Note: the PDK is modified. The flow below ran on IHP SG13G2 with a modified .lib file, in which the cells' delays, pin capacitances and power were randomly rescaled. The results are therefore not those of the original IHP SG13G2. The other PDK files (.lef, .gds, wire RC) are unchanged.

**src/rtl/dc_bu_line_window_mux_if.sv**
```systemverilog
// Line-window mux bus: buffer inputs, tap selects, stream controls and the
// valid/ready tap output. Optional stall_cnt under DC_BU_LWM_STALL_CNT_EN.
interface dc_bu_line_window_mux_if #(
  parameter int BITS_PER_PIXEL        = 24,
  parameter int BUFFER_NUM            = 5,
  parameter int TAP_NUM               = 4,
  parameter int PIXELS_PER_LINE_WIDTH = 12
);
  logic                                en;
  logic                                output_en;
  logic [PIXELS_PER_LINE_WIDTH-1:0]    pixels_per_line;
  logic                                next_line;
  logic [BUFFER_NUM*BITS_PER_PIXEL-1:0] buf_data;
  logic                                new_data;
  logic [TAP_NUM*BUFFER_NUM-1:0]       tap_sel;
  logic [TAP_NUM*BITS_PER_PIXEL-1:0]   taps_out;
  logic                                pixel_data_valid;
  logic                                pixel_data_ready;
  logic                                last_pixel;
  logic                                line_done;
  logic                                sel_error;
`ifdef DC_BU_LWM_STALL_CNT_EN
  logic [15:0]                         stall_cnt;
`endif

  modport master (
    output en, output_en, pixels_per_line, next_line, buf_data, new_data,
    output tap_sel, pixel_data_ready,
    input  taps_out, pixel_data_valid, last_pixel, line_done, sel_error
`ifdef DC_BU_LWM_STALL_CNT_EN
    , input stall_cnt
`endif
  );

  modport slave (
    input  en, output_en, pixels_per_line, next_line, buf_data, new_data,
    input  tap_sel, pixel_data_ready,
    output taps_out, pixel_data_valid, last_pixel, line_done, sel_error
`ifdef DC_BU_LWM_STALL_CNT_EN
    , output stall_cnt
`endif
  );
endinterface

```
**src/rtl/dc_bu_line_window_mux.sv**
```systemverilog
// Routes line-buffer pixels onto vertical-window taps and streams one line per
// request over a valid/ready register. Optional stall counter: DC_BU_LWM_STALL_CNT_EN.
module dc_bu_line_window_mux_tap #(
  parameter int BPP = 24,
  parameter int BN  = 5
) (
  input  logic [BN*BPP-1:0] buf_data,
  input  logic [BN-1:0]     sel,
  output logic [BPP-1:0]    pix,
  output logic              bad
);
  // descending scan so the lowest set bit wins
  always_comb begin
    pix = '0;
    for (int k = BN-1; k >= 0; k--)
      if (sel[k]) pix = buf_data[k*BPP +: BPP];
    bad = (sel == '0) || ((sel & (sel - BN'(1))) != '0);
  end
endmodule

module dc_bu_line_window_mux #(
  parameter int BITS_PER_PIXEL        = 24,
  parameter int BUFFER_NUM            = 5,
  parameter int TAP_NUM               = 4,
  parameter int PIXELS_PER_LINE_WIDTH = 12
) (
  input logic                   clk,
  input logic                   nrst,
  dc_bu_line_window_mux_if.slave bus
);
  localparam int BPP = BITS_PER_PIXEL;
  localparam int BN  = BUFFER_NUM;
  localparam int TN  = TAP_NUM;
  localparam int PW  = PIXELS_PER_LINE_WIDTH;

  localparam logic [1:0] IDLE      = 2'd0;
  localparam logic [1:0] ARMED     = 2'd1;
  localparam logic [1:0] STREAM    = 2'd2;
  localparam logic [1:0] LINE_DONE = 2'd3;

  logic [1:0]        state;
  logic [PW-1:0]     cnt, ppl_r;
  logic              next_line_r;
  logic [TN*BPP-1:0] taps_q, mux;
  logic              valid_q, last_q, sel_err_q;
  logic [TN-1:0]     bad;
  logic              load, accept;

  generate
    for (genvar t = 0; t < TN; t++) begin : g_tap
      dc_bu_line_window_mux_tap #(.BPP(BPP), .BN(BN)) u_tap (
        .buf_data (bus.buf_data),
        .sel      (bus.tap_sel[t*BN +: BN]),
        .pix      (mux[t*BPP +: BPP]),
        .bad      (bad[t])
      );
    end
  endgenerate

  assign accept = valid_q && bus.pixel_data_ready;
  assign load   = (state == STREAM) && (!valid_q || bus.pixel_data_ready) && (cnt < ppl_r);

  always_ff @(posedge clk or negedge nrst) begin
    if (!nrst) begin
      state       <= IDLE;
      cnt         <= '0;
      ppl_r       <= '0;
      next_line_r <= 1'b0;
      taps_q      <= '0;
      valid_q     <= 1'b0;
      last_q      <= 1'b0;
      sel_err_q   <= 1'b0;
    end else if (bus.en) begin
      next_line_r <= bus.next_line;
      if (!bus.output_en) begin
        state     <= IDLE;
        cnt       <= '0;
        taps_q    <= '0;
        valid_q   <= 1'b0;
        last_q    <= 1'b0;
        sel_err_q <= 1'b0;
      end else begin
        case (state)
          IDLE: state <= ARMED;
          ARMED: if (bus.new_data) begin
            ppl_r <= bus.pixels_per_line;
            cnt   <= '0;
            state <= (bus.pixels_per_line == '0) ? LINE_DONE : STREAM;
          end
          STREAM: begin
            if (next_line_r) begin
              // abort: a beat taken this cycle completes, otherwise it is dropped
              state   <= ARMED;
              cnt     <= '0;
              valid_q <= 1'b0;
              last_q  <= 1'b0;
            end else if (load) begin
              taps_q  <= mux;
              valid_q <= 1'b1;
              last_q  <= ((cnt + PW'(1)) == ppl_r);
              cnt     <= cnt + PW'(1);
              if (|bad) sel_err_q <= 1'b1;
            end else begin
              if (accept) begin
                valid_q <= 1'b0;
                last_q  <= 1'b0;
              end
              if (cnt == ppl_r && (!valid_q || bus.pixel_data_ready)) state <= LINE_DONE;
            end
          end
          LINE_DONE: if (next_line_r) begin
            state <= ARMED;
            cnt   <= '0;
          end
          default: state <= IDLE;
        endcase
      end
    end
  end

  assign bus.taps_out         = taps_q;
  assign bus.pixel_data_valid = valid_q;
  assign bus.last_pixel       = last_q;
  assign bus.line_done        = (state == LINE_DONE);
  assign bus.sel_error        = sel_err_q;

`ifdef DC_BU_LWM_STALL_CNT_EN
  logic [15:0] stall_q;

  always_ff @(posedge clk or negedge nrst) begin
    if (!nrst)
      stall_q <= '0;
    else if (bus.en) begin
      if (!bus.output_en || next_line_r)
        stall_q <= '0;
      else if (valid_q && !bus.pixel_data_ready && stall_q != 16'hFFFF)
        stall_q <= stall_q + 16'd1;
    end
  end

  assign bus.stall_cnt = stall_q;
`endif
endmodule

```
**src/flat_wrapper.sv**
```systemverilog
// flat-port wrapper written by rule: the top's interface ports become plain ports
module dc_bu_line_window_mux_flat 
#(
  parameter int BITS_PER_PIXEL        = 24,
  parameter int BUFFER_NUM            = 5,
  parameter int TAP_NUM               = 4,
  parameter int PIXELS_PER_LINE_WIDTH = 12
)
  (clk, nrst, bus_en, bus_output_en, bus_pixels_per_line, bus_next_line, bus_buf_data, bus_new_data, bus_tap_sel, bus_pixel_data_ready, bus_taps_out, bus_pixel_data_valid, bus_last_pixel, bus_line_done, bus_sel_error);
  dc_bu_line_window_mux_if #(.BITS_PER_PIXEL(BITS_PER_PIXEL), .BUFFER_NUM(BUFFER_NUM), .TAP_NUM(TAP_NUM), .PIXELS_PER_LINE_WIDTH(PIXELS_PER_LINE_WIDTH)) bus_i ();
  input logic clk;
  input logic nrst;
  input wire logic [$bits(bus_i.en)-1:0] bus_en;
  input wire logic [$bits(bus_i.output_en)-1:0] bus_output_en;
  input wire logic [$bits(bus_i.pixels_per_line)-1:0] bus_pixels_per_line;
  input wire logic [$bits(bus_i.next_line)-1:0] bus_next_line;
  input wire logic [$bits(bus_i.buf_data)-1:0] bus_buf_data;
  input wire logic [$bits(bus_i.new_data)-1:0] bus_new_data;
  input wire logic [$bits(bus_i.tap_sel)-1:0] bus_tap_sel;
  input wire logic [$bits(bus_i.pixel_data_ready)-1:0] bus_pixel_data_ready;
  output wire logic [$bits(bus_i.taps_out)-1:0] bus_taps_out;
  output wire logic [$bits(bus_i.pixel_data_valid)-1:0] bus_pixel_data_valid;
  output wire logic [$bits(bus_i.last_pixel)-1:0] bus_last_pixel;
  output wire logic [$bits(bus_i.line_done)-1:0] bus_line_done;
  output wire logic [$bits(bus_i.sel_error)-1:0] bus_sel_error;
  assign bus_i.en = bus_en;
  assign bus_i.output_en = bus_output_en;
  assign bus_i.pixels_per_line = bus_pixels_per_line;
  assign bus_i.next_line = bus_next_line;
  assign bus_i.buf_data = bus_buf_data;
  assign bus_i.new_data = bus_new_data;
  assign bus_i.tap_sel = bus_tap_sel;
  assign bus_i.pixel_data_ready = bus_pixel_data_ready;
  assign bus_taps_out = bus_i.taps_out;
  assign bus_pixel_data_valid = bus_i.pixel_data_valid;
  assign bus_last_pixel = bus_i.last_pixel;
  assign bus_line_done = bus_i.line_done;
  assign bus_sel_error = bus_i.sel_error;
  dc_bu_line_window_mux #(.BITS_PER_PIXEL(BITS_PER_PIXEL), .BUFFER_NUM(BUFFER_NUM), .TAP_NUM(TAP_NUM), .PIXELS_PER_LINE_WIDTH(PIXELS_PER_LINE_WIDTH)) u_core (.clk(clk), .nrst(nrst), .bus(bus_i));
endmodule
```
**config.mk**
```make
export PLATFORM = ihp-sg13g2
export DESIGN_NAME = dc_bu_line_window_mux_flat
export DESIGN_NICKNAME = d
export VERILOG_FILES = /design/src/rtl/dc_bu_line_window_mux_if.sv /design/src/rtl/dc_bu_line_window_mux.sv /design/src/flat_wrapper.sv
export SDC_FILE = /design/constraint.sdc
export NUM_CORES = 1
export LEC_CHECK = 0
export ABC_AREA = 1
export BUFFER_PORTS_ARGS = -buffer_cell sg13g2_buf_1
export CORE_ASPECT_RATIO = 1.4
export CORE_MARGIN = 22
export CORE_UTILIZATION = 45
export CTS_CLUSTER_SIZE = 5
export DETAILED_ROUTE_END_ITERATION = 8
export GPL_ROUTABILITY_DRIVEN = 1
export GPL_TIMING_DRIVEN = 0
export LIB_FILES = /design/modified/sg13g2_stdcell_typ_1p20V_25C.lib
export PLACE_DENSITY = 0.78
export SYNTH_ARGS = -nofsm -noshare
export SYNTH_HDL_FRONTEND = slang
export SYNTH_SLANG_ARGS = --single-unit
```
**constraint.sdc**
```tcl
create_clock -name clk -period 1.5 [get_ports clk]
set_input_delay 0.075 -clock clk [delete_from_list [all_inputs] [get_ports clk]]
set_output_delay 0.075 -clock clk [all_outputs]
set_load 0.03 [all_outputs]
```
**ihp-sg13g2_excerpts/config.mk**
```make
# Excerpt of ihp-sg13g2/config.mk
# The design's config.mk overrides what is set with ?=.
export DONT_USE_CELLS += \
sg13g2_lgcp_1 \
sg13g2_sighold \
sg13g2_slgcp_1 \
sg13g2_dfrbp_2
export IO_PLACER_V ?= Metal2
export IO_PLACER_H ?= Metal3
export CORE_MARGIN ?= 17.5
export PLACE_DENSITY ?= 0.65
export MIN_ROUTING_LAYER    ?= Metal2
export MAX_ROUTING_LAYER    ?= Metal5
```
**ihp-sg13g2_excerpts/tech.lef**
```lef
# Excerpt of ihp-sg13g2/lef/sg13g2_tech.lef
LAYER Metal1
  TYPE ROUTING ;
  DIRECTION HORIZONTAL ;
  PITCH 0.42 ;
  WIDTH 0.16 ;
END Metal1
LAYER Metal2
  TYPE ROUTING ;
  DIRECTION VERTICAL ;
  PITCH 0.48 ;
  WIDTH 0.20 ;
END Metal2
LAYER Metal3
  TYPE ROUTING ;
  DIRECTION HORIZONTAL ;
  PITCH 0.42 ;
  WIDTH 0.20 ;
END Metal3
LAYER Metal4
  TYPE ROUTING ;
  DIRECTION VERTICAL ;
  PITCH 0.48 ;
  WIDTH 0.20 ;
END Metal4
LAYER Metal5
  TYPE ROUTING ;
  DIRECTION HORIZONTAL ;
  PITCH 0.42 ;
  WIDTH 0.20 ;
END Metal5
# Excerpt of ihp-sg13g2/lef/sg13g2_stdcell.lef
SITE CoreSite
  CLASS CORE ;
  SIZE 0.48 BY 3.78 ;
END CoreSite
```
**ihp-sg13g2_excerpts/setRC.tcl**
```tcl
# Excerpt of ihp-sg13g2/setRC.tcl
# kohm/um and pF/um, for estimates until the routed wires are extracted.
set_layer_rc -layer Metal2 -resistance 2.53519E-03 -capacitance 1.69121E-04
set_layer_rc -layer Metal3 -resistance 1.54329E-03 -capacitance 1.82832E-04
set_layer_rc -layer Metal4 -resistance 6.31424E-04 -capacitance 1.66454E-04
set_layer_rc -layer Metal5 -resistance 6.84051E-04 -capacitance 8.57431E-05
set_wire_rc -signal -resistance 2.07259E-03 -capacitance 1.73072E-04
set_wire_rc -clock -resistance 2.48603E-03 -capacitance 1.44812E-04
```
**ihp-sg13g2_excerpts/modified/cells.lib**
```liberty
/* modified .lib: these are not the original PDK's values */
/* An excerpt, not the whole library; the values are the modified ones that the flow read. Cells:
   for some kinds of gate, the type with the most instances after synthesis (run 1). Some cells of
   the worst setup path after layout (run 1) are included. Some of that path's arcs have their delay
   table, with only the index points near the path's slews and loads. Further tables are examples,
   with their first few index points only. Everything else is left out. */
/* /design/modified/sg13g2_stdcell_typ_1p20V_25C.lib (modified) */
library (sg13g2_stdcell_typ_1p20V_25C) {
  delay_model : table_lookup;
  capacitive_load_unit (1,pf);
  leakage_power_unit : "1pW";
  time_unit : "1ns";
  voltage_unit : "1V";
  input_threshold_pct_fall : 50;
  input_threshold_pct_rise : 50;
  nom_voltage : 1.2;
  output_threshold_pct_fall : 50;
  output_threshold_pct_rise : 50;
  slew_lower_threshold_pct_fall : 20;
  slew_lower_threshold_pct_rise : 20;
  slew_upper_threshold_pct_fall : 80;
  slew_upper_threshold_pct_rise : 80;
  power_lut_template (POWER_7x7ds1) {
    variable_1 : input_transition_time;
    variable_2 : total_output_net_capacitance;
  }
  lu_table_template (TIMING_DELAY_7x7ds1) {
    variable_1 : input_net_transition;
    variable_2 : total_output_net_capacitance;
  }
  power_lut_template (passive_POWER_7x1ds1) {
    variable_1 : input_transition_time;
  }
  cell (sg13g2_a21oi_1) {
    area : 9.072;
    cell_leakage_power : 42.3565;
    pin (Y) {
      direction : "output";
      function : "!((A1*A2)+B1)";
      timing () {
        related_pin : "A1";
        timing_sense : negative_unate;
        timing_type : combinational;
        cell_rise (TIMING_DELAY_7x7ds1) {
          index_1 ("0.0186, 0.0966");
          index_2 ("0.001, 0.0234, 0.039");
          values ( \
            "0.0501939, 0.191212, 0.287548", \
            "0.0777331, 0.225943, 0.322732" \
          );
        }
      }
    }
    pin (A1) {
      direction : "input";
      capacitance : 0.00434004;
    }
    pin (A2) {
      direction : "input";
      capacitance : 0.00439127;
    }
    pin (B1) {
      direction : "input";
      capacitance : 0.00414474;
    }
  }
  cell (sg13g2_and3_1) {
    area : 12.7008;
    cell_leakage_power : 52.7983;
    pin (X) {
      direction : "output";
      function : "(A*B*C)";
      timing () {
        related_pin : "A";
        timing_sense : positive_unate;
        timing_type : combinational;
        cell_rise (TIMING_DELAY_7x7ds1) {
          index_1 ("0.0186, 0.0966, 0.174");
          index_2 ("0.001, 0.0234, 0.039");
          values ( \
            "0.112376, 0.206885, 0.261839", \
            "0.152125, 0.247273, 0.302586", \
            "0.181061, 0.278128, 0.333469" \
          );
        }
      }
    }
    pin (A) {
      direction : "input";
      capacitance : 0.00357537;
    }
    pin (B) {
      direction : "input";
      capacitance : 0.00354532;
    }
    pin (C) {
      direction : "input";
      capacitance : 0.0035567;
    }
  }
  cell (sg13g2_buf_1) {
    area : 7.2576;
    cell_leakage_power : 47.4363;
    pin (X) {
      direction : "output";
      function : "A";
    }
    pin (A) {
      direction : "input";
      capacitance : 0.00258026;
    }
  }
  cell (sg13g2_buf_16) {
    area : 45.36;
    pin (X) {
      direction : "output";
      function : "A";
      timing () {
        related_pin : "A";
        timing_sense : positive_unate;
        timing_type : combinational;
        cell_rise (TIMING_DELAY_7x7ds1) {
          index_1 ("0.0186, 0.0966");
          index_2 ("0.001, 0.3744");
          values ( \
            "0.0520517, 0.120846", \
            "0.0870573, 0.156962" \
          );
        }
      }
    }
    pin (A) {
      direction : "input";
      capacitance : 0.0194369;
    }
  }
  cell (sg13g2_dfrbpq_1) {
    area : 48.9888;
    cell_leakage_power : 280.784;
    pin (Q) {
      direction : "output";
      function : "IQ";
      timing () {
        related_pin : "CLK";
        timing_sense : non_unate;
        timing_type : rising_edge;
        cell_rise (TIMING_DELAY_7x7ds1) {
          index_1 ("0.0186, 0.0966");
          index_2 ("0.001, 0.0234, 0.039");
          values ( \
            "0.207895, 0.294669, 0.35228", \
            "0.257864, 0.345404, 0.403168" \
          );
        }
      }
    }
    pin (CLK) {
      direction : "input";
      capacitance : 0.00332362;
      internal_power () {
        rise_power (passive_POWER_7x1ds1) {
          index_1 ("0.0186, 0.0966");
          values ( \
            "0.00972118, 0.00938124" \
          );
        }
      }
    }
    pin (D) {
      direction : "input";
      capacitance : 0.00170354;
    }
    pin (RESET_B) {
      direction : "input";
      capacitance : 0.00610399;
    }
    ff (IQ,IQN) {
      clear : "RESET_B'";
      clocked_on : "CLK";
      next_state : "D";
    }
  }
  cell (sg13g2_inv_1) {
    area : 5.4432;
    cell_leakage_power : 27.0914;
    pin (Y) {
      direction : "output";
      function : "!(A)";
      timing () {
        related_pin : "A";
        timing_sense : negative_unate;
        timing_type : combinational;
        cell_rise (TIMING_DELAY_7x7ds1) {
          index_1 ("0.0186, 0.0966");
          index_2 ("0.001, 0.0234");
          values ( \
            "0.0232381, 0.0959335", \
            "0.0450117, 0.143938" \
          );
        }
      }
    }
    pin (A) {
      direction : "input";
      capacitance : 0.0031542;
    }
  }
  cell (sg13g2_mux2_1) {
    area : 18.144;
    cell_leakage_power : 184.754;
    pin (X) {
      direction : "output";
      function : "(!S*A0)+(S*A1)";
      timing () {
        related_pin : "A0";
        timing_sense : positive_unate;
        timing_type : combinational;
        cell_rise (TIMING_DELAY_7x7ds1) {
          index_1 ("0.0186, 0.0966");
          index_2 ("0.001, 0.0234, 0.039");
          values ( \
            "0.0552114, 0.104564, 0.135585", \
            "0.0800298, 0.129615, 0.160704" \
          );
        }
      }
    }
    pin (A0) {
      direction : "input";
      capacitance : 0.00311422;
    }
    pin (A1) {
      direction : "input";
      capacitance : 0.00323076;
    }
    pin (S) {
      direction : "input";
      capacitance : 0.00565635;
    }
  }
  cell (sg13g2_nand2_1) {
    area : 7.2576;
    cell_leakage_power : 36.5605;
    pin (Y) {
      direction : "output";
      function : "!(A*B)";
      timing () {
        related_pin : "B";
        timing_sense : negative_unate;
        timing_type : combinational;
        cell_rise (TIMING_DELAY_7x7ds1) {
          index_1 ("0.0186, 0.0966, 0.174");
          index_2 ("0.001, 0.0234");
          values ( \
            "0.0185354, 0.0631659", \
            "0.0365656, 0.0934311", \
            "0.0461565, 0.11767" \
          );
        }
        cell_fall (TIMING_DELAY_7x7ds1) {
          index_1 ("0.0966, 0.174, 0.3294");
          index_2 ("0.001, 0.0234, 0.039");
          values ( \
            "0.0417861, 0.115542, 0.16067", \
            "0.0517798, 0.137451, 0.184801", \
            "0.0646332, 0.17331, 0.226586" \
          );
        }
      }
      internal_power () {
        related_pin : "B";
        rise_power (POWER_7x7ds1) {
          index_1 ("0.0186, 0.0966");
          index_2 ("0.001, 0.0234");
          values ( \
            "0.00172634, 0.00185691", \
            "0.00159133, 0.00173643" \
          );
        }
      }
    }
    pin (A) {
      direction : "input";
      capacitance : 0.00383829;
    }
    pin (B) {
      direction : "input";
      capacitance : 0.0039609;
    }
  }
  cell (sg13g2_nand2_2) {
    area : 10.8864;
    pin (Y) {
      direction : "output";
      function : "!(A*B)";
      timing () {
        related_pin : "A";
        timing_sense : negative_unate;
        timing_type : combinational;
        cell_rise (TIMING_DELAY_7x7ds1) {
          index_1 ("0.0186, 0.0966");
          index_2 ("0.001, 0.0468");
          values ( \
            "0.0143114, 0.0606852", \
            "0.0272803, 0.0905464" \
          );
        }
      }
    }
    pin (A) {
      direction : "input";
      capacitance : 0.00743685;
    }
    pin (B) {
      direction : "input";
      capacitance : 0.00759846;
    }
  }
  cell (sg13g2_nor2_1) {
    area : 7.2576;
    cell_leakage_power : 38.974;
    pin (Y) {
      direction : "output";
      function : "!(A+B)";
    }
    pin (A) {
      direction : "input";
      capacitance : 0.00343597;
    }
    pin (B) {
      direction : "input";
      capacitance : 0.00329854;
    }
  }
  cell (sg13g2_nor2_2) {
    area : 10.8864;
    pin (Y) {
      direction : "output";
      function : "!(A+B)";
      timing () {
        related_pin : "B";
        timing_sense : negative_unate;
        timing_type : combinational;
        cell_rise (TIMING_DELAY_7x7ds1) {
          index_1 ("0.0186, 0.0966, 0.174");
          index_2 ("0.001, 0.0234");
          values ( \
            "0.0304397, 0.0973309", \
            "0.0505532, 0.130577", \
            "0.0609031, 0.158381" \
          );
        }
      }
    }
    pin (A) {
      direction : "input";
      capacitance : 0.00655775;
    }
    pin (B) {
      direction : "input";
      capacitance : 0.00633288;
    }
  }
  cell (sg13g2_o21ai_1) {
    area : 9.072;
    cell_leakage_power : 77.2504;
    pin (Y) {
      direction : "output";
      function : "!((A1+A2)*B1)";
      timing () {
        related_pin : "A1";
        timing_sense : negative_unate;
        timing_type : combinational;
        cell_rise (TIMING_DELAY_7x7ds1) {
          index_1 ("0.0186, 0.0966, 0.174");
          index_2 ("0.001, 0.0234");
          values ( \
            "0.0721888, 0.241517", \
            "0.102976, 0.276515", \
            "0.122995, 0.306466" \
          );
        }
      }
      internal_power () {
        related_pin : "B1";
        rise_power (POWER_7x7ds1) {
          index_1 ("0.0186, 0.0966, 0.174");
          index_2 ("0.001, 0.0234, 0.039");
          values ( \
            "0.00115651, 0.00150723, 0.00150202", \
            "0.00105178, 0.00134604, 0.00137266", \
            "0.00115304, 0.00124726, 0.00134038" \
          );
        }
      }
    }
    pin (A1) {
      direction : "input";
      capacitance : 0.003911;
    }
    pin (A2) {
      direction : "input";
      capacitance : 0.0038751;
    }
    pin (B1) {
      direction : "input";
      capacitance : 0.00372317;
    }
  }
  cell (sg13g2_xnor2_1) {
    area : 14.5152;
    cell_leakage_power : 81.8021;
    pin (Y) {
      direction : "output";
      function : "!(A^B)";
      timing () {
        related_pin : "A";
        timing_sense : non_unate;
        timing_type : combinational;
        cell_rise (TIMING_DELAY_7x7ds1) {
          index_1 ("0.0186, 0.0966, 0.174");
          index_2 ("0.001, 0.0234");
          values ( \
            "0.0533082, 0.182687", \
            "0.080299, 0.214211", \
            "0.0970663, 0.24144" \
          );
        }
      }
    }
    pin (A) {
      direction : "input";
      capacitance : 0.0084889;
    }
    pin (B) {
      direction : "input";
      capacitance : 0.00768335;
    }
  }
}
```
Results with the modified .lib:
; ---- Word level (Yosys, flattened, before mapping)
; Cells that the tools add are included.
[totals]
register_bits = 126
input_bits = 159
out_inout_bits = 100
word_cells = 113
[op_classes]
addsub = 5
n_lt_le_gt_ge = 1
n_eq_ne = 16
mux = 52
bitwise = 4
n_reduce_logical = 27
[op_table]
columns = operator, count
row1 = two-way mux 24 bit, 20
row2 = two-way mux 96 bit, 4
row3 = two-way mux 12 bit, 5
row4 = case mux 12 bit (3 select lines), 1
row5 = equality test 12 bit, 2
row6 = bitwise AND 5 bit, 4
row7 = logical NOT 5 bit, 4
row8 = nonzero test 5 bit, 4
row9 = "subtractor 5 x 1 -> 5 bit, second input constant", 4
row10 = two-way mux 1 bit, 15
row11 = AND reduction 5 bit, 3
row12 = "adder 12 x 1 -> 12 bit, second input constant", 1
row13 = logical NOT 12 bit, 1
row14 = < comparator 12 bit, 1
row15 = two-way mux 2 bit, 6
row16 = "!= test 4 x 1 -> 1 bit, second input constant", 2
row17 = "!= test 4 x 3 -> 1 bit, second input constant", 2
row18 = case mux 2 bit (4 select lines), 1
row19 = AND reduction 4 bit, 2
row20 = "!= test 2 x 1 -> 1 bit, second input constant", 3
row21 = logical OR 1 bit, 5
row22 = "equality test 2 bit, second input constant", 2
row23 = logical AND 1 bit, 4
row24 = "!= test 4 x 2 -> 1 bit, second input constant", 1
row25 = 8 further kinds, 8

; ---- Longest topological paths before layout
; Gate-level depths: netlist (run 1).
[logic_depth]
depth_word = 10
mapped_depth = 19
mapped_depth_nobuf = 17

; ---- Cells and area by module
; A second synthesis (run 1) with hierarchy kept.
[unflattened]
hier_cells = 1926
hier_area_um2 = 22113.9
[by_module_without_submodules]
columns = mod, instances, cells_per_inst, area_each_um2, seq_area_each_um2
row1 = dc_bu_line_window_mux, 1, 722, 11721.0, 6172.6
row2 = dc_bu_line_window_mux_tap at u_core.g_tap[0].u_tap ..., 3, 301, 2594.6, 0.0
row3 = dc_bu_line_window_mux_tap at u_core.g_tap[3].u_tap, 1, 301, 2609.1, 0.0

; ---- Worst setup path before layout (run 1)
; OpenSTA, ideal clock, no wires.
[synth_timing]
path_type = register to register
start = reg u_core.cnt[10]
end = reg u_core.taps_q[0], in the netlist u_core.bus.taps_out[0]
setup_ns = 0.154
t_arrival_ns = 1.162
required_time_ns = 1.346
path_slack_ns = 0.184
path_stages_with_launch = 19
n_path_buf = 4
period_less_slack_ns = 1.316
cell_sequence = dfrbpq_1 inv_2 nand2b_1 nand2_1 inv_1 nor2_1 nand2_1 nor2_2 nand2_1 nand2_1 nand3b_1 nand2_2 buf_8 nand2_2 buf_8 buf_16 buf_8 nand2_1 nand2_1
[synth_via]
elab_chain_len = 4
[synth_rtl]
columns = item, line
row1 = start: declaration, dc_bu_line_window_mux.sv:42  ; logic [PW-1:0] cnt, ppl_r;
row2 = start signal: assignment, dc_bu_line_window_mux.sv:101  ; cnt <= cnt + PW'(1);
row3 = < comparator 12 bit, dc_bu_line_window_mux.sv:61  ; assign load = (state == STREAM) && (!valid_q || bus.pixel_data_ready) && (cnt < ppl_r);
row4 = logical AND 1 bit, dc_bu_line_window_mux.sv:61
row5 = != test 2 x 1 -> 1 bit (no line), n/a
row6 = AND reduction 4 bit (no line), n/a
row7 = end signal: assignment, dc_bu_line_window_mux.sv:98  ; taps_q <= mux;
row8 = end: declaration, dc_bu_line_window_mux.sv:44  ; logic [TN*BPP-1:0] taps_q, mux;
; No other way between the ends.
; A chain may end at the register's enable or synchronous reset.

; ---- Worst setup path in the final report (run 1)
[layout_timing]
start = reg u_core.cnt[5]
end = reg u_core.taps_q[13], in the netlist u_core.bus.taps_out[13]
; Same word-level chain as after synthesis.

; ---- The excerpt's cells in the synthesized netlist (run 1)
[synth_cell_usage]
columns = cell, count, area_um2
row1 = nand2_1, 698, 5065.8
row2 = o21ai_1, 203, 1841.6
row3 = inv_1, 196, 1066.9
row4 = dfrbpq_1, 126, 6172.6
row5 = buf_1, 103, 747.5
row6 = nor2_1, 40, 290.3
row7 = a21oi_1, 15, 136.1
row8 = nor2_2, 5, 54.4
row9 = mux2_1, 3, 54.4
row10 = xnor2_1, 3, 43.5
row11 = nand2_2, 3, 32.7
row12 = buf_16, 1, 45.4
row13 = and3_1, 1, 12.7
row14 = types not in the excerpt (15), 409, 4113.2
row15 = total, 1806, 19677.2

; ---- Cell delays on the worst setup path of the routed design (run 1)
; With extracted wires. A load is pins plus wire; the timer also models wire resistance, so a delay can differ from the table's value at that load.
[layout_launch]
path_type = register to register
launch_clk_at_ns = 0.3651
[layout_arcs]
columns = cell, arc, edge_in_out, wire_delay_in_ns, in_slew_ns, load_pF, arc_delay_ns
row1 = dfrbpq_1, CLK to Q, rise to rise, 0.0000, 0.0251, 0.0294, 0.3211
row2 = nor2_2, A to Y, rise to fall, 0.0002, 0.1663, 0.0126, 0.0885
row3 = nor3_1, A to Y, fall to rise, 0.0001, 0.0560, 0.0110, 0.1750
row4 = nand2_1, B to Y, rise to fall, 0.0002, 0.1677, 0.0076, 0.0758
row5 = nor2_2, B to Y, fall to rise, 0.0001, 0.0485, 0.0144, 0.0811
row6 = nand2_2, A to Y, rise to fall, 0.0002, 0.0768, 0.0148, 0.0548
row7 = nand2_2, A to Y, fall to rise, 0.0003, 0.0440, 0.0075, 0.0259
row8 = nand3b_1, A_N to Y, rise to rise, 0.0001, 0.0270, 0.0101, 0.0592
row9 = nand2_2, A to Y, rise to fall, 0.0002, 0.0526, 0.0248, 0.0653
row10 = buf_16, A to X, fall to fall, 0.0004, 0.0692, 0.0424, 0.0877
row11 = nand2_2, A to Y, fall to rise, 0.0007, 0.0235, 0.0105, 0.0249
row12 = buf_8, A to X, rise to rise, 0.0001, 0.0361, 0.0666, 0.0836
row13 = buf_16, A to X, rise to rise, 0.0004, 0.0420, 0.0567, 0.0725
row14 = buf_16, A to X, rise to rise, 0.0007, 0.0262, 0.0678, 0.0670
row15 = buf_16, A to X, rise to rise, 0.0029, 0.0282, 0.0356, 0.0626
row16 = buf_16, A to X, rise to rise, 0.0007, 0.0213, 0.0627, 0.0641
row17 = nand2_1, A to Y, rise to fall, 0.0017, 0.0267, 0.0071, 0.0409
row18 = nand2_1, B to Y, fall to rise, 0.0001, 0.0377, 0.0034, 0.0281
[layout_capture]
t_arrival_ns = 1.8523
required_time_ns = 1.7071
path_slack_ns = -0.1451

Results with the modified .lib:
==> results.toml, run 1 <==
[die]
dieArea_um2 = 64300
ios = 259
core_region_area_um2 = 43400
num_tap_cells = 0
dieWidth_um = 221
die_y_um = 291
start_util_pct = 45.3
core.rowCount = 65

[routing]
drtIter0Drc = 1634
wl_metal2_um = 30800
drtAntennaViolNets = 0
dr_wl_metal4_um = 13500
wl_metal3_um = 29700
drc = 0
via_per_inst = 6.59
firstDrtPassIters = 5
wl_um = 74400
num_vias = 15400
wl_per_cell_um = 31.9

[timing]
grt_setup_unrepaired = "true"
setup_slack_ps = -145
slew_viol_final = 0
fin_tns_setup_ps = -9850
setup_violations = 98
holdWs_ps = 42.0
clock_skew_ps = 12.3
fmax_mhz = 608
finalCritPeriodShare_pct = 110
finalHoldViolations = 0
min_period_ps = 1650
drv_fanout = 1
maxSlewHeadroom_pct = 85.1
tightest_slew_ps = 373

[hold_path]
hp-class = "input pin to flop"
hold_depth = 4
worstHoldStart = "bus_new_data"
min_to = "u_core.ppl_r[11]"

[worst_setup_path]
worst-path-max-fanout = 8
r2r_cells = 17
worstPathRequired_ps = 1710
crit_path_start_kind = "flop"
worst_ep_arrival_time_ps = 1850
reg2reg_slack_ps = -150
cp-end-kind = "flop"
r2r-start = "u_core.cnt[5]"
timing_worst_setup_path_type = "flop to flop"
crit_start = "u_core.cnt[5]"
worstReg2RegEnd = "u_core.bus.taps_out[13]"

[synth]
ys_ff_latch = 126
synth_area_um2 = 19700
netlist.area_leader.share_pct = 31.4
ys_seq_area_share_pct = 31.4
ys_top_cells_by_area = "dfrbpq_1, nand2_1, nand3_1, o21ai_1, nand4_1"
yosysTopAreaCell = "dfrbpq_1"
syn_area_per_cell_um2 = 10.9
yosys_warnings = 1
postSynthCellCount = 1806
synth_nets = 1965
synth_cell_types = 28

[grt]
grt_pass1_wl_um = 106000
grt_remaining_overflow = 0
grt_use_total_pct = 14.9
grt_max_degree = 17
antenna_found_initial = 0
grt_pass1_vias = 14100

[clock_network]
cts.clk_slew.worst_paths_ps = 30
cts_tree = "built"
cts-buffers-inserted = 49
clock_sinks = 126
cts-root-buf = "buf_8"
clk_latency_ps = 370
htreeDepth = 5
cts.path.max_buffers = 3

[cells_and_area]
fillers = 2446
area_growth_pct = 32.5
layout-drive-gt1-share_pct = 10.9
layoutNonFillerInstCount = 2332
num-nets-final = 2491
most-common-layout-cells = "nand2_1, buf_1, nand3_1"
final_common_cell = "nand2_1"
fin_util_pct = 60.1
diodes = 0

[place]
dp_hpwl_um = 59000
place_inst = 2201
globalplace.congestion = 0.602
io_buffer_count = 248

[power_and_ir_drop]
ir_drop_mv = 41.3
pwr_density_cell_nw_per_um2 = 528
power.leakage_nw = 779

[run_status]
status = "finished, violations left"
violations = "max-fanout violations, negative setup slack"

[run]
drv_cap = 0
[critical path, cell delays in order (launching register included)]
cell	delay [ps]
dfrbpq_1	320
nor2_2	90
nor3_1	180
nand2_1	80
nor2_2	80
nand2_2	50
nand2_2	30
nand3b_1	60
nand2_2	70
buf_16	90
nand2_2	20
buf_8	80
buf_16	70
buf_16	70
buf_16	60
buf_16	60
nand2_1	40
nand2_1	30
[registers in the layout, indices dropped and copies added (netlist names)]
| name | count |
|---|---|
| u_core.bus.last_pixel | 1 |
| u_core.bus.pixel_data_valid | 1 |
| u_core.bus.sel_error | 1 |
| u_core.bus.taps_out | 96 |
| u_core.cnt | 12 |
| u_core.next_line_r | 1 |
| u_core.ppl_r | 12 |
| u_core.state | 2 |
[metal layers]
layer,vias to the layer above,share of wire [%],GRT usage [%]
Metal2,6906,41,35.6
Metal3,1378,40,21.0
Metal4,89,18,5.02
Metal5,-,0.52,0
Metal1,6985,-,-
[where the power goes]
group / total [mW] / internal, mW / switching (mW)
registers: 4.99 / 4.69 / 0.300
logic: 3.72 / 1.33 / 2.39
clock network: 5.05 / 3.52 / 1.53
total: 13.8 / 9.54 / 4.22
[per-stage QoR]
step / cell area, um^2 / setup WS (ps) / power, mW
finish: 26100 / -145 / 13.8
global route: 26100 / -236 / 14.2
CTS: 25500 / -81.1 / 13.5
detailed placement: 22500 / -902 / 7.93
global placement: 21500 / -2240 / 7.75
floorplan: 19700 / 184 / 6.75
[worst max-delay path by stage]
stage | end | slack, ps | depth (start not counted)
2_1_floorplan | u_core.bus.taps_out[0] | 180 | 18
3_3_place_gp | u_core.cnt[4] | -2240 | 1
3_5_place_dp | u_core.bus.taps_out[20] | -900 | 17
4_1_cts | u_core.bus.taps_out[20] | -80 | 20
5_1_grt | u_core.bus.taps_out[63] | -240 | 16
6_report | u_core.bus.taps_out[13] | -150 | 17
[cells in the mapped netlist (all sizes together)]
cell	instances
nand4	102
mux2	3
dfrbpq	126
nand3b	1
nor4	4
a21oi	15
xor2	2
nor2	45
a21o	5
nor2b	3
nand3	227
nand2b	20
xnor2	3
buf	139
and3	1
inv	201
o21ai	203
nor3	5
nand2	701
[cell type report]
type | instances | area [um^2] | area share, %
repair buffers | 485 | 4440 | 17.0
multi-input cells | 1340 | 11400 | 43.7
inverters | 201 | 1170 | 4.49
flip-flops and latches | 126 | 6210 | 23.8
clock inverters | 2 | 10.9 | 0.0417
clock buffers | 49 | 1500 | 5.77
plain buffers | 129 | 1360 | 5.21
[kinds of logic (layout without fill, tap and decap cells)]
kind of cell | Yosys count | in the layout | synth area share (%)
AO/OA/AOI/OAI | 223 | 223 | 10.4
flip-flops | 126 | 126 | 31.4
buffers and inverters | 340 | 866 | 12.1
multiplexers | 3 | 3 | 0.277
XOR/XNOR | 5 | 5 | 0.369
AND/OR/NAND/NOR | 1109 | 1109 | 45.5
[repair_timing]
item | CTS | global route
gates resized for setup | 134 | 102
hold endpoints to repair | 15 | 0
pin swaps | 11 | 15
setup endpoints to repair | 105 | 107
setup buffers | 53 | 30
hold buffers | 15 | 0
(Power assumes the default switching activity.)
==> run 2: changes to the inputs <==
==> constraint.sdc (replaced) <==
create_clock -name clk -period 1.5 [get_ports clk]
set_input_delay 0 -clock clk [delete_from_list [all_inputs] [get_ports clk]]
set_output_delay 0 -clock clk [all_outputs]
set_load 0.03 [all_outputs]
Results with the modified .lib:
==> results.toml, run 2 (synthesis gave the netlist of run 1 again) <==
[clock_network]
cts-buffers-inserted = 49
clock_sinks = 126
clk_latency_ps = 370
cts.clk_slew.worst_paths_ps = 30
cts.path.max_buffers = 3
cts_tree = "built"
cts-root-buf = "buf_8"
htreeDepth = 5

[run_status]
status = "finished, violations left"
violations = "max-fanout violations, negative setup slack"

[grt]
antenna_found_initial = 0
grt_use_total_pct = 15.1
grt_remaining_overflow = 0
grt_max_degree = 17
grt_pass1_wl_um = 108000
grt_pass1_vias = 14400

[timing]
clock_skew_ps = 11.1
min_period_ps = 1600
tightest_slew_ps = 380
setup_violations = 88
finalCritPeriodShare_pct = 106
setup_slack_ps = -96.4
finalHoldViolations = 0
fmax_mhz = 626
maxSlewHeadroom_pct = 84.8
drv_fanout = 1
grt_setup_unrepaired = "true"
slew_viol_final = 0

[worst_setup_path]
cpLargestDelayFamily = "simple AND/OR/NAND/NOR gates"
cp-end-kind = "flop"
cpMostUsedCell = "buf_16"
crit_path_start_kind = "flop"
worst_ep_arrival_time_ps = 1800
critical_path.cell_chain = "nor2_2 > nor3_1 > nand2_1 > nor2_2 > nand2_2 > nand2_2 > nand3b_1 > nand2_2 > buf_16 > nand2_2 > buf_8 > buf_16 > buf_16 > buf_16 > buf_16 > nand2_1 > nand2_1"
worst-path-max-fanout = 8
slowest_delay_ps = 330
worstPathRequired_ps = 1710
critical_path_buf_inv_count = 6
timing_worst_setup_path_type = "flop to flop"
crit_slowest_cell = "dfrbpq_1"

[cells_and_area]
largest_register_ff_count = 96
layout-drive-gt1-share_pct = 10.2
num-nets-final = 2519
final_common_cell = "nand2_1"
area_growth_pct = 34.7
layoutNonFillerInstCount = 2360
most-common-layout-cells = "nand2_1, buf_1, nand3_1"
fillers = 2382
diodes = 0

[routing]
firstDrtPassIters = 5
drtIter0Drc = 1534
drtAntennaViolNets = 0
drc = 0
wl_per_cell_um = 31.9
dr_wl_metal4_um = 14600
via_per_inst = 6.56
num_vias = 15500
wl_metal3_um = 29500
routed.top_layer = "Metal5"
wl_um = 75200
wl_metal2_um = 30700

[die]
num_tap_cells = 0
dieArea_um2 = 64300
core_region_area_um2 = 43400
core.rowCount = 65
ios = 259
die_y_um = 291
start_util_pct = 45.3
dieWidth_um = 221

[place]
globalplace.congestion = 0.602
io_buffer_count = 248
dp_hpwl_um = 59000
place_ws_ps = -902
place_inst = 2201

[power_and_ir_drop]
ir_drop_mv = 41.7
pwr_density_cell_nw_per_um2 = 519
power.leakage_nw = 770
power_mw = 13.8

[run]
drv_cap = 0

[hold_path]
hp-class = "input pin to flop"
## run 2: final timing paths
kind | slack [ps] | end | startpoint | depth (start not counted)
min | 40 | u_core.cnt[0] | bus_new_data | 5
min reg2reg | 340 | u_core.bus.taps_out[95] | u_core.bus.taps_out[95] | 2
min in group asynchronous | 250 | u_core.cnt[2] | nrst | 3
max | -100 | u_core.bus.taps_out[13] | u_core.cnt[5] | 17
max reg2reg | -100 | u_core.bus.taps_out[13] | u_core.cnt[5] | 17
max in group asynchronous | 360 | u_core.bus.taps_out[48] | nrst | 6
## run 2: layout make-up
cell class	count	area [um^2]	area share [%]
Clock buffer	49	1500	5.68
Timing Repair Buffer	513	4930	18.6
Buffer	129	1320	4.99
Clock inverter	2	10.9	0.0411
Inverter	201	1150	4.36
Multi-Input combinational cell	1340	11400	42.9
Sequential cell	126	6210	23.4
## run 2: worst min-delay path, stage by stage
cell     delay (ps)
buf_1            70
o21ai_1         130
nor2_2           80
nand3_1          40
nand2_1          30
## run 2: timing repair
action | 4_1_cts | 5_1_grt
setup buffers | 53 | 27
endpoints found under the setup margin | 105 | 107
hold buffers | 48 | 0
endpoints found under the hold margin | 31 | 0
resized for setup | 134 | 79
pin swaps | 11 | 9
## run 2: per-stage QoR
stage	setup TNS [ps]	instance area, um^2	utilization [%]	hold WS, ps
3_5_place_dp	-54650	22500	51.9	185
3_3_place_gp	-270330	21500	49.5	186
6_report	-4250	26500	61.0	40.4
4_1_cts	-3110	26000	60.0	0.0943
2_1_floorplan	0	19700	-	109
5_1_grt	-15440	26500	61.0	22.9
## run 2: metal layers
metal / GRT usage [%] / vias to the layer above
Metal1: - / 7049
Metal2: 36.1 / 6883
Metal4: 5.58 / 80
Metal3: 21.1 / 1480
Metal5: 0.0435 / -
## run 2: report_power, final
group	total, mW	switching, mW	internal [mW]
sequential	4.99	0.303	4.69
combinational	3.74	2.39	1.36
clock	5.03	1.51	3.52
